[src/rtl/exti_irq_dispatcher.sv]
// exti_irq_dispatcher
//   Consumer side of the EXTI pending-request interface. Pulses or levels from
//   the EXTI controller (i_exti_pr) and software triggers (i_swier) set sticky
//   pending bits. Software clears bits with a write-1-to-clear strobe. The
//   lowest-index pending line is offered to the CPU core through a
//   request / acknowledge / end-of-interrupt handshake.
//
// Ports
//   i_clk        clock, all state on the rising edge
//   i_rst        asynchronous, active-high reset
//   i_exti_pr    per-line pending requests from the EXTI controller
//   i_swier      per-line software trigger, OR'd with i_exti_pr
//   i_pr_clr_we  write strobe for the pending clear register
//   i_pr_clr     W1C data; bit k = 1 clears pending[k] when i_pr_clr_we = 1
//   o_irq_req    request to the CPU core (REQ state)
//   o_irq_id     index of the requested or active line
//   i_irq_ack    CPU accepts the request; only honoured while o_irq_req = 1
//   i_irq_eoi    CPU end of interrupt; only honoured while o_active = 1
//   o_pending    sticky pending register
//   o_active     high while a line is in service
//   o_state      debug view of the FSM state (0 IDLE, 1 REQ, 2 ACTIVE)
//
// Handshake: o_irq_req stays high with o_irq_id stable until the cycle in which
// i_irq_ack is sampled high at a rising edge (the transfer happens on that edge),
// or until the requested line's pending bit is cleared by software, in which
// case the request is withdrawn. o_active then stays high until i_irq_eoi is
// sampled high. Every new request is preceded by at least one IDLE cycle.
module exti_irq_dispatcher #(
  parameter int NUM_LINES = 21,
  parameter int ID_W      = 5
) (
  input  logic                 i_clk,
  input  logic                 i_rst,
  input  logic [NUM_LINES-1:0] i_exti_pr,
  input  logic [NUM_LINES-1:0] i_swier,
  input  logic                 i_pr_clr_we,
  input  logic [NUM_LINES-1:0] i_pr_clr,
  output logic                 o_irq_req,
  output logic [ID_W-1:0]      o_irq_id,
  input  logic                 i_irq_ack,
  input  logic                 i_irq_eoi,
  output logic [NUM_LINES-1:0] o_pending,
  output logic                 o_active,
  output logic [1:0]           o_state
);

  typedef enum logic [1:0] {
    ST_IDLE   = 2'd0,
    ST_REQ    = 2'd1,
    ST_ACTIVE = 2'd2
  } state_t;

  state_t               r_state;
  state_t               w_state_nxt;
  logic [NUM_LINES-1:0] r_pending;
  logic [NUM_LINES-1:0] w_pending_nxt;
  logic [NUM_LINES-1:0] w_id_mask;
  logic [NUM_LINES-1:0] w_ack_clr;
  logic [NUM_LINES-1:0] w_set;
  logic [NUM_LINES-1:0] w_clr;
  logic [ID_W-1:0]      r_irq_id;
  logic [ID_W-1:0]      w_irq_id_nxt;
  logic [ID_W-1:0]      w_win_id;
  logic                 w_any;
  logic                 r_irq_req;
  logic                 r_active;

  // One-hot decode of the held id; avoids indexing the pending vector with an
  // id whose range is wider than the number of lines.
  always_comb begin
    w_id_mask = '0;
    for (int k = 0; k < NUM_LINES; k++) begin
      w_id_mask[k] = (r_irq_id == ID_W'(k));
    end
  end

  // Set beats clear on the same bit so an incoming edge is never lost.
  always_comb begin
    w_ack_clr     = ((r_state == ST_REQ) && i_irq_ack) ? w_id_mask : '0;
    w_set         = i_exti_pr | i_swier;
    w_clr         = ({NUM_LINES{i_pr_clr_we}} & i_pr_clr) | w_ack_clr;
    w_pending_nxt = w_set | (r_pending & ~w_clr);
  end

  // Fixed priority: scanning downward leaves the lowest set index as winner.
  always_comb begin
    w_win_id = '0;
    for (int k = NUM_LINES - 1; k >= 0; k--) begin
      if (r_pending[k]) w_win_id = ID_W'(k);
    end
    w_any = |r_pending;
  end

  always_comb begin
    w_state_nxt  = r_state;
    w_irq_id_nxt = r_irq_id;
    case (r_state)
      ST_IDLE: begin
        if (w_any) begin
          w_irq_id_nxt = w_win_id;
          w_state_nxt  = ST_REQ;
        end
      end
      ST_REQ: begin
        // Ack has priority over a software withdrawal in the same cycle. The
        // withdrawal looks at next-cycle pending so a clear that collides with
        // a fresh set of the same line keeps the request alive.
        if (i_irq_ack) begin
          w_state_nxt = ST_ACTIVE;
        end else if (~|(w_pending_nxt & w_id_mask)) begin
          w_state_nxt = ST_IDLE;
        end
      end
      ST_ACTIVE: begin
        if (i_irq_eoi) w_state_nxt = ST_IDLE;
      end
      default: w_state_nxt = ST_IDLE;
    endcase
  end

  always_ff @(posedge i_clk or posedge i_rst) begin
    if (i_rst) begin
      r_state   <= ST_IDLE;
      r_pending <= '0;
      r_irq_id  <= '0;
      r_irq_req <= 1'b0;
      r_active  <= 1'b0;
    end else begin
      r_state   <= w_state_nxt;
      r_pending <= w_pending_nxt;
      r_irq_id  <= w_irq_id_nxt;
      r_irq_req <= (w_state_nxt == ST_REQ);
      r_active  <= (w_state_nxt == ST_ACTIVE);
    end
  end

  assign o_irq_req = r_irq_req;
  assign o_irq_id  = r_irq_id;
  assign o_pending = r_pending;
  assign o_active  = r_active;
  assign o_state   = r_state;

endmodule

[config.mk]
export PLATFORM = ihp-sg13g2
export DESIGN_NAME = exti_irq_dispatcher
export DESIGN_NICKNAME = d
export VERILOG_FILES = /design/src/rtl/exti_irq_dispatcher.sv
export SDC_FILE = /design/constraint.sdc
export NUM_CORES = 1
export LEC_CHECK = 0
export ABC_AREA = 1
export BUFFER_PORTS_ARGS = -buffer_cell sg13g2_buf_2
export CORE_ASPECT_RATIO = 1.75
export CORE_UTILIZATION = 49
export DETAILED_ROUTE_END_ITERATION = 16
export GPL_TIMING_DRIVEN = 0
export PLACE_DENSITY = 0.88
export SETUP_SLACK_MARGIN = 0.15
export SYNTH_ARGS = -nofsm -noshare
export SYNTH_HDL_FRONTEND = slang
export SYNTH_SLANG_ARGS = --single-unit
[constraint.sdc]
create_clock -name i_clk -period 1.4 [get_ports i_clk]
set_input_delay 0.07 -clock i_clk [delete_from_list [all_inputs] [get_ports i_clk]]
set_output_delay 0.07 -clock i_clk [all_outputs]
set_load 0.01 [all_outputs]
After elaboration in Yosys (flattened, before gate mapping)

Index checks and enable logic that the tools add are counted.

Muxes and demuxes: 27
Equal/unequal tests: 24
Bitwise logic cells: 7
Reductions and logical operators: 6

Operator list:

| operator                                                               | number |
|---|---|
| 5-bit 2-to-1 mux                                                       | 21 |
| 21-bit AND                                                             | 3 |
| 21-bit OR                                                              | 3 |
| 21-bit OR reduction                                                    | 2 |
| 5-bit by 4-bit equality test with 1-bit output (second input constant) | 8 |
| 5-bit equality test (second input constant)                            | 5 |
| 21-bit 2-to-1 mux                                                      | 1 |
| 21-bit NOT                                                             | 1 |
| 5-bit by 3-bit equality test with 1-bit output (second input constant) | 4 |
| 5-bit by 2-bit equality test with 1-bit output (second input constant) | 2 |
| 2-bit 2-to-1 mux                                                       | 4 |
| 2-bit case mux with 3 select lines                                     | 1 |
| 5-bit by 1-bit equality test with 1-bit output (second input constant) | 1 |
| 5-bit zero test                                                        | 1 |
| 2-bit by 1-bit equality test with 1-bit output (second input constant) | 2 |
| 2-bit equality test (second input constant)                            | 2 |
| 2-bit zero test                                                        | 1 |
| 2-bit AND reduction                                                    | 1 |
| 1-bit logical AND                                                      | 1 |

Word-level logic and storage cells: 69
Output and inout port bits: 30
Register bits: 30

Longest topological paths before layout

Gate-level depths: netlist of the first run.

Depth after elaboration: 21
Mapped depth: 21
Mapped depth without buffers: 21

Worst setup path before layout of the first run

No wires, ideal clock.

Path kind: register to register
From: reg r_state[0], in the netlist o_state[0]
To: reg r_state[0], in the netlist o_state[0]
Path buffers: 2
Cell stages (with the launch flop): 12
Setup slack: 0.162 ns
Arrival time: 1.117 ns
Period minus slack after synthesis: 1.238 ns
Data required time: 1.278 ns
Path through: dfrbpq_1 nand3_1 buf_8 buf_8 o21ai_1 a21oi_1 nor2_1 nand2_1 nor4_2 nand3_1 nand3_1 o21ai_1

Cells in the longest elaborated chain, start to end: 12
Elaborated cells between the ends (all ways): 16
Classes of those cells: eq/ne: 2; mux: 6; bitwise: 5; reduce/logical: 3

Ends and longest elaborated chain:

| item                                           | line   | source |
|---|---|---|
| from (decl)                                    | 53     | `state_t r_state;` |
| from (signal assigned)                         | 129    | `r_state <= w_state_nxt;` |
| 2-bit by 1-bit equality test with 1-bit output | 79, 97 |  |
| 1-bit logical AND                              | 79     | `w_ack_clr = ((r_state == ST_REQ) && i_irq_ack) ? w_id_mask : '0;` |
| 21-bit 2-to-1 mux                              | 79     |  |
| 21-bit OR                                      | 81     | `w_clr = ({NUM_LINES{i_pr_clr_we}} & i_pr_clr) \| w_ack_clr;` |
| 21-bit NOT                                     | 82     | `w_pending_nxt = w_set \| (r_pending & ~w_clr);` |
| 21-bit AND                                     | 82     |  |
| 21-bit OR                                      | 82     |  |
| 21-bit AND                                     | 110    | `end else if (~\|(w_pending_nxt & w_id_mask)) begin` |
| 21-bit OR reduction                            | 110    |  |
| 2-bit 2-to-1 mux                               | 110    |  |
| 2-bit 2-to-1 mux                               | 108    | `if (i_irq_ack) begin` |
| 2-bit case mux with 3 select lines (*)         | 97     | `case (r_state)` |
| named net w_state_nxt[0]                       | 54     | `state_t w_state_nxt;` |

Mark *: on every way through the listed nets, which the timed path passes. The rest lies on a longest branch.
A chain may end at the register's enable or synchronous reset.

Final worst setup path of the first run

From: reg r_irq_id[4], in the netlist o_irq_id[4]
To: reg r_state[0], in the netlist o_state[0]

Cells in the longest elaborated chain, start to end: 11
Elaborated cells between the ends (all ways): 31
Classes of those cells: eq/ne: 20; mux: 4; bitwise: 5; reduce/logical: 2

Ends and longest elaborated chain:

| item                                                                   | line | source |
|---|---|---|
| from (decl)                                                            | 61   | `logic [ID_W-1:0] r_irq_id;` |
| from (signal assigned)                                                 | 131  | `r_irq_id <= w_irq_id_nxt;` |
| 5-bit by 1-bit equality test with 1-bit output (tied with other cells) | 73   | `w_id_mask[k] = (r_irq_id == ID_W'(k));` |
| 21-bit 2-to-1 mux                                                      | 79   |  |
| 21-bit OR                                                              | 81   |  |
| 21-bit NOT                                                             | 82   |  |
| 21-bit AND                                                             | 82   |  |
| 21-bit OR                                                              | 82   |  |
| 21-bit AND (*)                                                         | 110  |  |
| 21-bit OR reduction (*)                                                | 110  |  |
| 2-bit 2-to-1 mux (*)                                                   | 110  |  |
| 2-bit 2-to-1 mux (*)                                                   | 108  |  |
| 2-bit case mux with 3 select lines (*)                                 | 97   |  |
| named net w_state_nxt[0]                                               | 54   |  |

Marks and branches as above.

==> results.py, run 1 <==
metrics = {
    "outcome": {
        "status": "complete, but fails checks",
        "violations": "setup timing",
    },
    "power": {
        "p_int_mw": 1.77,
        "cellLeakagePower_nw": 154,
        "pwr-share-clk": 0.126,
        "peakVddDrop_mv": 8.94,
        "p_sw_frac": 0.283,
        "switching_power_mw": 0.698,
        "power_mw": 2.47,
        "combPwrFrac": 0.399,
        "pwr-share-seq": 0.475,
        "power_density_nw_per_um2": 486,
    },
    "worst_setup_path": {
        "cpMaxStageDelayCell": "dfrbpq_2",
        "crit_arrival_ns": 1.67,
        "worstSetupPathType": "flip-flop to flip-flop",
        "cp_max_fo": 7,
        "r2r_end": "o_state[0]",
        "start_kind": "flip-flop",
        "required_ns": 1.49,
        "crit_start": "o_irq_id[4]",
        "critPathMaxStageDelay_ns": 0.21,
        "crit_chain": "buf_16 > buf_16 > nor3_2 > buf_1 > nand2_2 > o21ai_1 > a21oi_2 > nor2_2 > nand2_2 > nor4_2 > nand3_1 > nand3_1 > o21ai_1",
        "cp_top_family": "simple AND/OR/NAND/NOR gates",
        "timing.rr.start": "o_irq_id[4]",
        "end_kind": "flip-flop",
        "ff2ff_path_depth": 13,
        "worst-path-buf-inv": 3,
        "r2r_slack_ns": -0.18,
    },
    "die": {
        "initial_utilization": 0.504,
        "die_w_um": 98.9,
        "core_um2": 6950,
        "die-area_um2": 14500,
        "num_rows": 29,
        "tapCellCount": 0,
        "io_pins": 98,
        "die_h_um": 147,
    },
    "clock_network": {
        "cts_tree": "built",
        "cts.sinks": 28,
        "cts_buffer_depth": 2,
        "htreeDepth": 2,
        "numCtsBuffers": 5,
        "insertion_delay_ns": 0.20,
        "path_clk_slew_ns": 0.05,
        "cts-root-buf": "buf_4",
        "postCtsHoldBufs": 0,
    },
    "finish": {
        "syn_to_final_growth_pct": 45.2,
        "layout.nets": 484,
        "drive_above_1_share": 0.459,
        "antenna_cells": 0,
        "instances_no_fill": 414,
    },
    "yosys": {
        "ys_warn_count": 1,
        "synthCells": 271,
        "yosysTopAreaCell": "dfrbpq_1",
        "synthesis.area_um2": 3500,
        "synth_cell_types": 24,
        "synthMostInstantiatedCell": "nand2_1",
        "synth.area.top_cells": "dfrbpq_1 39%, nand2_1 13%, a21oi_1 8.6%",
        "ys_ff_latch": 28,
        "synth_common_cells": "62 x nand2_1, 33 x a21oi_1, 31 x nor2_1",
        "ys_seq_area_frac": 0.392,
        "synth_top_area_share": 0.392,
        "syn_area_per_cell_um2": 12.9,
        "syn-num-nets": 339,
        "ys.flop_type": "dfrbpq_1",
    },
    "routing": {
        "wl_per_cell_um": 28.1,
        "metal2_length_um": 6370,
        "vias": 2541,
        "firstDrtPassIters": 4,
        "metal4WireLength_um": 1460,
        "dr_wl_metal3_um": 3780,
        "vias_per_cell": 6.14,
        "ant_nets": 0,
        "route.detailed.drc": 0,
        "drt-initial-drc-count": 360,
        "wl_um": 11600,
    },
    "sta": {
        "worst_slew_pin_slew_ns": 0.268,
        "setup_viol": 1,
        "setup_tns_ns": -0.177,
        "drv_fanout": 0,
        "maxSlewHeadroom": 0.893,
        "hold_viol": 0,
        "max_freq_mhz": 634,
        "worst_slack_ns": -0.177,
        "slew_violations": 0,
        "min_period_over_period": 1.13,
        "skew_ns": 0.00336,
        "rsz0062_at_grt": "true",
        "finalCriticalPeriod_ns": 1.58,
    },
    "global_route": {
        "grt_pass1_vias": 2247,
        "grt_usage": 0.103,
        "grt_pass1_wl_um": 15700,
        "antenna_found_initial": 0,
        "grt_overflow_total": 0,
        "grt_max_degree": 9,
    },
    "run": {
        "maxCapViolCount": 0,
    },
    "placed_design": {
        "port_buffers": 97,
        "place_inst": 378,
        "dpl.hpwl_um": 8380,
        "gp_congestion": 0.509,
    },
    "hold_path": {
        "min_path_cells": 2,
        "min_to": "o_state[0]",
        "hold_start": "i_irq_ack",
        "hold_path.class": "input port to flip-flop",
    },
}
-- worst register-to-register path, stage delays in order (launching register included) --
cell and delay (ns):
dfrbpq_2 0.21, buf_16 0.08, buf_16 0.07, nor3_2 0.10
buf_1 0.11, nand2_2 0.07, o21ai_1 0.17, a21oi_2 0.11
nor2_2 0.09, nand2_2 0.07, nor4_2 0.14, nand3_1 0.13
nand3_1 0.06, o21ai_1 0.06
-- registers in the layout (all words and copies together) (netlist names) --
register / count
o_state: 2
o_irq_id: 5
o_pending: 21
-- placed cells by master, fill, tap and decap left out, types with 6 or more instances in the layout --
cell type,instances
buf_1,32
a21oi_1,31
inv_1,24
buf_4,7
nor2_1,27
nand3_1,14
nand4_1,7
o21ai_1,27
dfrbpq_2,10
nor2_2,6
nand2_2,31
buf_2,104
nand2_1,35
dfrbpq_1,18
nand2b_1,7
-- per-layer routing --
layer   part of all wire  vias up  global-route usage
Metal1                 -     1200                   -
Metal2              0.55     1151               0.306
Metal3              0.33      188               0.120
Metal4              0.13        2             0.00726
Metal5            0.0010        -                   0
-- cells by family (layout without fill, tap and decap cells) --
kind of cell,count (synthesis),count (layout),share of synthesized area
AND/OR/NAND/NOR,143,143,0.355
AO/OA/AOI/OAI,61,61,0.159
buffers and inverters,39,182,0.0944
flip-flops,28,28,0.392
-- power by group through the flow --
stage	registers, mW	clock network, mW	logic (mW)
after floorplan	1.19	0	0.409
after CTS	1.18	0.306	0.882
final	1.17	0.311	0.985
after detailed placement	1.18	0	0.687
after global placement	1.18	0	0.656
after global routing	1.18	0.336	1.04
-- how the worst max path moves through the flow --
stage               slack, ns  cells past startpoint          to
detailed placement      -0.27                     12  o_state[0]
global placement        -0.12                     11  o_state[0]
global route            -0.23                     11  o_state[0]
finish                  -0.18                     13  o_state[0]
CTS                     -0.11                     12  o_state[0]
floorplan                0.16                     11  o_state[0]
-- per-stage QoR --
stage          hold WS (ns)  setup WS [ns]  instance area (µm²)  utilization
2_1_floorplan         0.151          0.162                 3500            -
5_1_grt             0.00320         -0.233                 5080        0.731
3_3_place_gp          0.219         -0.121                 4380        0.631
3_5_place_dp          0.225         -0.271                 4450        0.641
6_report             0.0170         -0.177                 5080        0.731
4_1_cts             0.00519         -0.109                 4820        0.694
-- final cells by class --
cell class / instances / area, µm²
multi-input combinational: 204 / 1950
sequential: 28 / 1390
fill: 331 / 1870
timing repair buffer: 138 / 1310
inverter: 31 / 189
buffer: 8 / 174
clock buffer: 5 / 72.6
-- repair_timing --
action / in CTS / in global routing
endpoints found under the setup margin: 3 / 6
setup buffers: 16 / 15
gates resized for setup: 29 / 36
pin swaps: 12 / 18
No activity file was read; power rests on OpenSTA's default activity.
==> inputs of run 2 (changes only) <==
Settings changed: CELL_PAD_IN_SITES_DETAIL_PLACEMENT set to 0, CELL_PAD_IN_SITES_GLOBAL_PLACEMENT set to 2, CORE_UTILIZATION 49 to 28.
==> results.py, run 2 (synthesis results as in run 1) <==
metrics = {
    "worst_setup_path": {
        "cp_max_fo": 7,
        "end_kind": "flip-flop",
        "worstSetupPathType": "flip-flop to flip-flop",
        "crit_chain": "buf_16 > buf_16 > nor3_2 > nand2_2 > o21ai_1 > a21oi_1 > nor2_1 > nand2_2 > nor4_2 > nand3_1 > nand3_1 > o21ai_1",
        "cpMaxStageDelayCell": "dfrbpq_2",
        "required_ns": 1.43,
        "crit_arrival_ns": 1.60,
        "critPathMaxStageDelay_ns": 0.20,
        "start_kind": "flip-flop",
    },
    "routing": {
        "vias_per_cell": 5.58,
        "metal2_length_um": 7470,
        "route.detailed.drc": 0,
        "wl_um": 12000,
        "dr_wl_metal3_um": 4060,
        "ant_nets": 0,
        "wl_per_cell_um": 27.5,
        "vias": 2431,
        "drt-initial-drc-count": 159,
        "firstDrtPassIters": 4,
        "metal4WireLength_um": 462,
    },
    "finish": {
        "nFillCells": 797,
        "largest_reg_flops": 21,
        "final_cell_mix": "108 x buf_2, 50 x nand2_1, 50 x buf_1",
        "final_common_cell": "buf_2",
        "drive_above_1_share": 0.394,
        "antenna_cells": 0,
        "instances_no_fill": 436,
        "final_cell_area_um2": 5200,
        "syn_to_final_growth_pct": 48.7,
        "layout.nets": 506,
    },
    "sta": {
        "max_freq_mhz": 639,
        "worst_slew_pin_slew_ns": 0.254,
        "setup_viol": 3,
        "finalCriticalPeriod_ns": 1.57,
        "maxSlewHeadroom": 0.899,
        "min_period_over_period": 1.12,
        "hold_viol": 0,
        "worst_slack_ns": -0.165,
        "slew_violations": 0,
        "rsz0062_at_grt": "true",
        "setup_tns_ns": -0.480,
        "drv_fanout": 0,
        "skew_ns": 0.00352,
    },
    "power": {
        "power_density_nw_per_um2": 508,
        "peakVddDrop_mv": 5.47,
        "cellLeakagePower_nw": 453,
        "power_mw": 2.64,
    },
    "clock_network": {
        "insertion_delay_ns": 0.15,
        "cts_buffer_depth": 2,
        "cts-root-buf": "buf_8",
        "cts.sinks": 28,
        "path_clk_slew_ns": 0.03,
        "numCtsBuffers": 5,
        "postCtsHoldBufs": 0,
        "cts_tree": "built",
        "htreeDepth": 2,
    },
    "global_route": {
        "antenna_found_initial": 0,
        "grt_pass1_vias": 2352,
        "grt_max_degree": 9,
        "grt_usage": 0.0749,
        "grt_pass1_wl_um": 16900,
        "grt_overflow_total": 0,
    },
    "die": {
        "core_um2": 12100,
        "die_w_um": 120,
        "die_h_um": 183,
        "tapCellCount": 0,
        "io_pins": 98,
        "num_rows": 38,
        "die-area_um2": 21900,
        "initial_utilization": 0.290,
    },
    "placed_design": {
        "gp_congestion": 0.509,
        "place_area_um2": 4450,
        "port_buffers": 97,
        "pre_cts_ws_ns": -0.330,
        "place_inst": 377,
        "dpl.hpwl_um": 9470,
    },
    "outcome": {
        "violations": "setup timing",
        "status": "complete, but fails checks",
    },
    "hold_path": {
        "hold_path.class": "input port to flip-flop",
    },
    "run": {
        "maxCapViolCount": 0,
    },
}
[run 2: layout make-up]
type                       count  area (µm²)  area share
timing repair buffer         160        1460       0.281
clock buffer                   5         118      0.0227
sequential                    28        1380       0.266
buffer                         8         174      0.0335
inverter                      31         183      0.0352
multi-input combinational    204        1880       0.361
[run 2: through the flow]
step | utilization | hold WS, ns
6_report | 0.431 | 0.0699
5_1_grt | 0.431 | 0.0702
4_1_cts | 0.415 | 0.0619
3_5_place_dp | 0.368 | 0.225
3_3_place_gp | 0.363 | 0.223
2_1_floorplan | - | 0.151
[run 2: path summary, 6_finish.rpt]
path | depth (start not counted) | to | startpoint | slack, ns
min reg2reg | 3 | o_irq_id[0] | o_pending[0] | 0.35
max | 12 | o_state[0] | o_irq_id[4] | -0.17
max reg2reg | 12 | o_state[0] | o_irq_id[4] | -0.17
min in group asynchronous | 3 | o_pending[4] | i_rst | 0.39
min | 2 | o_state[0] | i_irq_ack | 0.07
max in group asynchronous | 4 | o_pending[10] | i_rst | 0.70
[run 2: power breakdown]
part           internal (mW)  switching (mW)  total [mW]
logic                  0.526           0.458       0.984
registers               1.12          0.0555        1.18
clock network          0.265           0.216       0.481
total                   1.91           0.729        2.64
[run 2: timing repair]
item / CTS / global route
pin swaps: 28 / 11
setup buffers: 42 / 12
endpoints found under the setup margin: 3 / 8
gates resized for setup: 24 / 20
[run 2: worst max-delay path: cells and delay by family, from the launching register on]
| kind | cells | cell delay (ns) |
|---|---|---|
| buf+inv | 2 | 0.15 |
| flops | 1 | 0.20 |
| simple gates | 7 | 0.82 |
| compound gates | 3 | 0.28 |
[run 2: metal layers]
| metal | vias to the layer above | part of all wire | global-route usage |
|---|---|---|---|
| Metal1 | 1248 | - | - |
| Metal2 | 1103 | 0.62 | 0.222 |
| Metal3 | 80 | 0.34 | 0.0895 |
| Metal4 | 0 | 0.039 | 0.00318 |
| Metal5 | - | 0 | 0 |
==> inputs of run 3 (changes only) <==
Settings changed: BUFFER_PORTS_ARGS -buffer_cell sg13g2_buf_2 to -buffer_cell sg13g2_buf_4, PLACE_DENSITY 0.88 to unset, PLACE_DENSITY_LB_ADDON set to 0.1.
==> results.py, run 3 (synthesis results as in run 1) <==
metrics = {
    "outcome": {
        "status": "complete, but fails checks",
        "violations": "setup timing",
    },
    "clock_network": {
        "insertion_delay_ns": 0.15,
        "path_clk_slew_ns": 0.03,
        "htreeDepth": 2,
        "cts-root-buf": "buf_8",
        "cts_tree": "built",
        "cts_buffer_depth": 2,
        "cts.sinks": 28,
        "numCtsBuffers": 5,
        "postCtsHoldBufs": 0,
    },
    "finish": {
        "final_common_cell": "buf_4",
        "final_cell_area_um2": 5920,
        "largest_reg_flops": 21,
        "drive_above_1_share": 0.409,
        "antenna_cells": 0,
        "layout.nets": 525,
        "final_cell_mix": "100 x buf_4, 71 x buf_1, 37 x nand2_1",
        "syn_to_final_growth_pct": 69.2,
    },
    "sta": {
        "setup_viol": 4,
        "max_freq_mhz": 604,
        "min_period_over_period": 1.18,
        "hold_viol": 0,
        "skew_ns": 0.00469,
        "rsz0062_at_grt": "true",
        "drv_fanout": 0,
        "worst_slack_ns": -0.254,
        "worst_slew_pin_slew_ns": 0.271,
        "maxSlewHeadroom": 0.892,
        "slew_violations": 0,
        "finalCriticalPeriod_ns": 1.65,
    },
    "hold_path": {
        "hold_start": "i_irq_ack",
        "hold_path.class": "input port to flip-flop",
        "min_to": "o_state[0]",
        "min_path_cells": 2,
    },
    "global_route": {
        "globalRoutemetal3Util": 0.107,
        "grt_max_degree": 9,
        "grt_overflow_total": 0,
        "gr-max-usage-layer": "Metal2",
        "metal2_usage": 0.219,
        "grt_usage": 0.0783,
        "grt_pass1_wl_um": 18000,
        "grt_pass1_vias": 2429,
        "use_metal4": 0,
        "antenna_found_initial": 0,
    },
    "worst_setup_path": {
        "worst-path-buf-inv": 14,
        "crit_arrival_ns": 1.69,
        "cpMaxStageDelayCell": "dfrbpq_2",
        "r2r_end": "o_pending[5]",
        "critPathMaxStageDelay_ns": 0.20,
        "end_kind": "flip-flop",
        "r2r_slack_ns": -0.25,
        "timing.rr.start": "o_irq_id[4]",
        "crit_path_frequent_cell": "buf_1",
        "start_kind": "flip-flop",
        "ff2ff_path_depth": 18,
        "required_ns": 1.43,
        "crit_chain": "buf_16 > buf_16 > nor3_2 > buf_2 > nand2_2 > o21ai_1 > buf_1 > buf_1 > buf_1 > buf_1 > buf_1 > buf_1 > buf_1 > buf_1 > buf_1 > buf_1 > buf_1 > nand2_1",
        "cp_max_fo": 6,
        "worstSetupPathType": "flip-flop to flip-flop",
        "cp_top_family": "buffers and inverters",
    },
    "routing": {
        "firstDrtPassIters": 4,
        "wl_um": 12400,
        "vias": 2366,
        "wl_per_cell_um": 27.3,
        "drt-initial-drc-count": 172,
        "ant_nets": 0,
        "vias_per_cell": 5.20,
        "route.detailed.drc": 0,
    },
    "placed_design": {
        "place_area_um2": 4980,
        "pre_cts_ws_ns": -0.384,
        "dpl.hpwl_um": 9720,
        "gp_congestion": 0.514,
        "port_buffers": 97,
    },
    "power": {
        "p_sw_frac": 0.270,
        "p_int_mw": 2.01,
        "pwr-share-clk": 0.174,
        "peakVddDrop_mv": 6.54,
        "combPwrFrac": 0.399,
        "cellLeakagePower_nw": 418,
        "pwr-share-seq": 0.428,
        "power_density_nw_per_um2": 466,
        "switching_power_mw": 0.745,
    },
    "die": {
        "num_rows": 38,
        "die-area_um2": 21900,
        "core_um2": 12100,
        "tapCellCount": 0,
        "die_w_um": 120,
        "initial_utilization": 0.290,
        "io_pins": 98,
        "die_h_um": 183,
    },
    "run": {
        "maxCapViolCount": 0,
    },
}
[run 3: cell types whose count changed in the layout (fill, tap and decap cells not counted), sizes merged]
cell,change
buf,+19
[run 3: final cells by class]
| class | count | area [µm²] |
|---|---|---|
| buffer | 8 | 174 |
| clock buffer | 5 | 118 |
| fill | 781 | 6150 |
| inverter | 31 | 192 |
| multi-input combinational | 204 | 1930 |
| sequential | 28 | 1380 |
| timing repair buffer | 179 | 2130 |
[run 3: worst max path at each step]
stage,from,end,slack (ns),cells after the start
after floorplan,o_state[0],o_state[0],0.16,11
after global placement,o_irq_id[1],o_state[0],-0.27,11
after detailed placement,o_irq_id[4],o_state[0],-0.38,12
after CTS,o_state[1],o_state[0],-0.20,13
after global routing,o_irq_id[4],o_pending[5],-0.37,18
final,o_irq_id[4],o_pending[5],-0.25,18
[run 3: what timing repair did]
item / 4_1_cts / 5_1_grt
setup endpoints to repair: 6 / 9
setup buffers: 58 / 14
pin swaps: 27 / 16
resized for setup: 28 / 34
[run 3: power groups by stage]
stage	sequential, mW	combinational, mW	clock, mW
after global routing	1.18	1.20	0.511
final	1.18	1.10	0.479
after floorplan	1.19	0.409	0
after detailed placement	1.18	0.809	0
after global placement	1.18	0.780	0
after CTS	1.18	1.04	0.486
[run 3: worst reg2reg max path, delay by kind of cell (launching register included)]
| kind | cells | stage delay, ns |
|---|---|---|
| buffers and inverters | 14 | 1.01 |
| and+or+nand+nor | 3 | 0.22 |
| DFF | 1 | 0.20 |
| AOI/OAI and AO/OA | 1 | 0.13 |
[run 3: routing by layer]
metal | wire length, µm | share of wire | vias up
Metal1 | - | - | 1284
Metal2 | 7160 | 0.58 | 1024
Metal3 | 4630 | 0.37 | 56
Metal4 | 611 | 0.049 | 2
Metal5 | 17 | 0.0014 | -
[run 3: per-stage QoR]
step	power [mW]	util	TNS, ns	hold WS [ns]	instances
CTS	2.71	0.472	-0.585	0.0722	441
detailed placement	1.99	0.413	-0.384	0.233	378
floorplan	1.59	-	0	0.151	271
finish	2.76	0.491	-0.861	0.0827	455
global route	2.89	0.491	-1.37	0.0856	455
global placement	1.96	0.407	-0.272	0.238	368
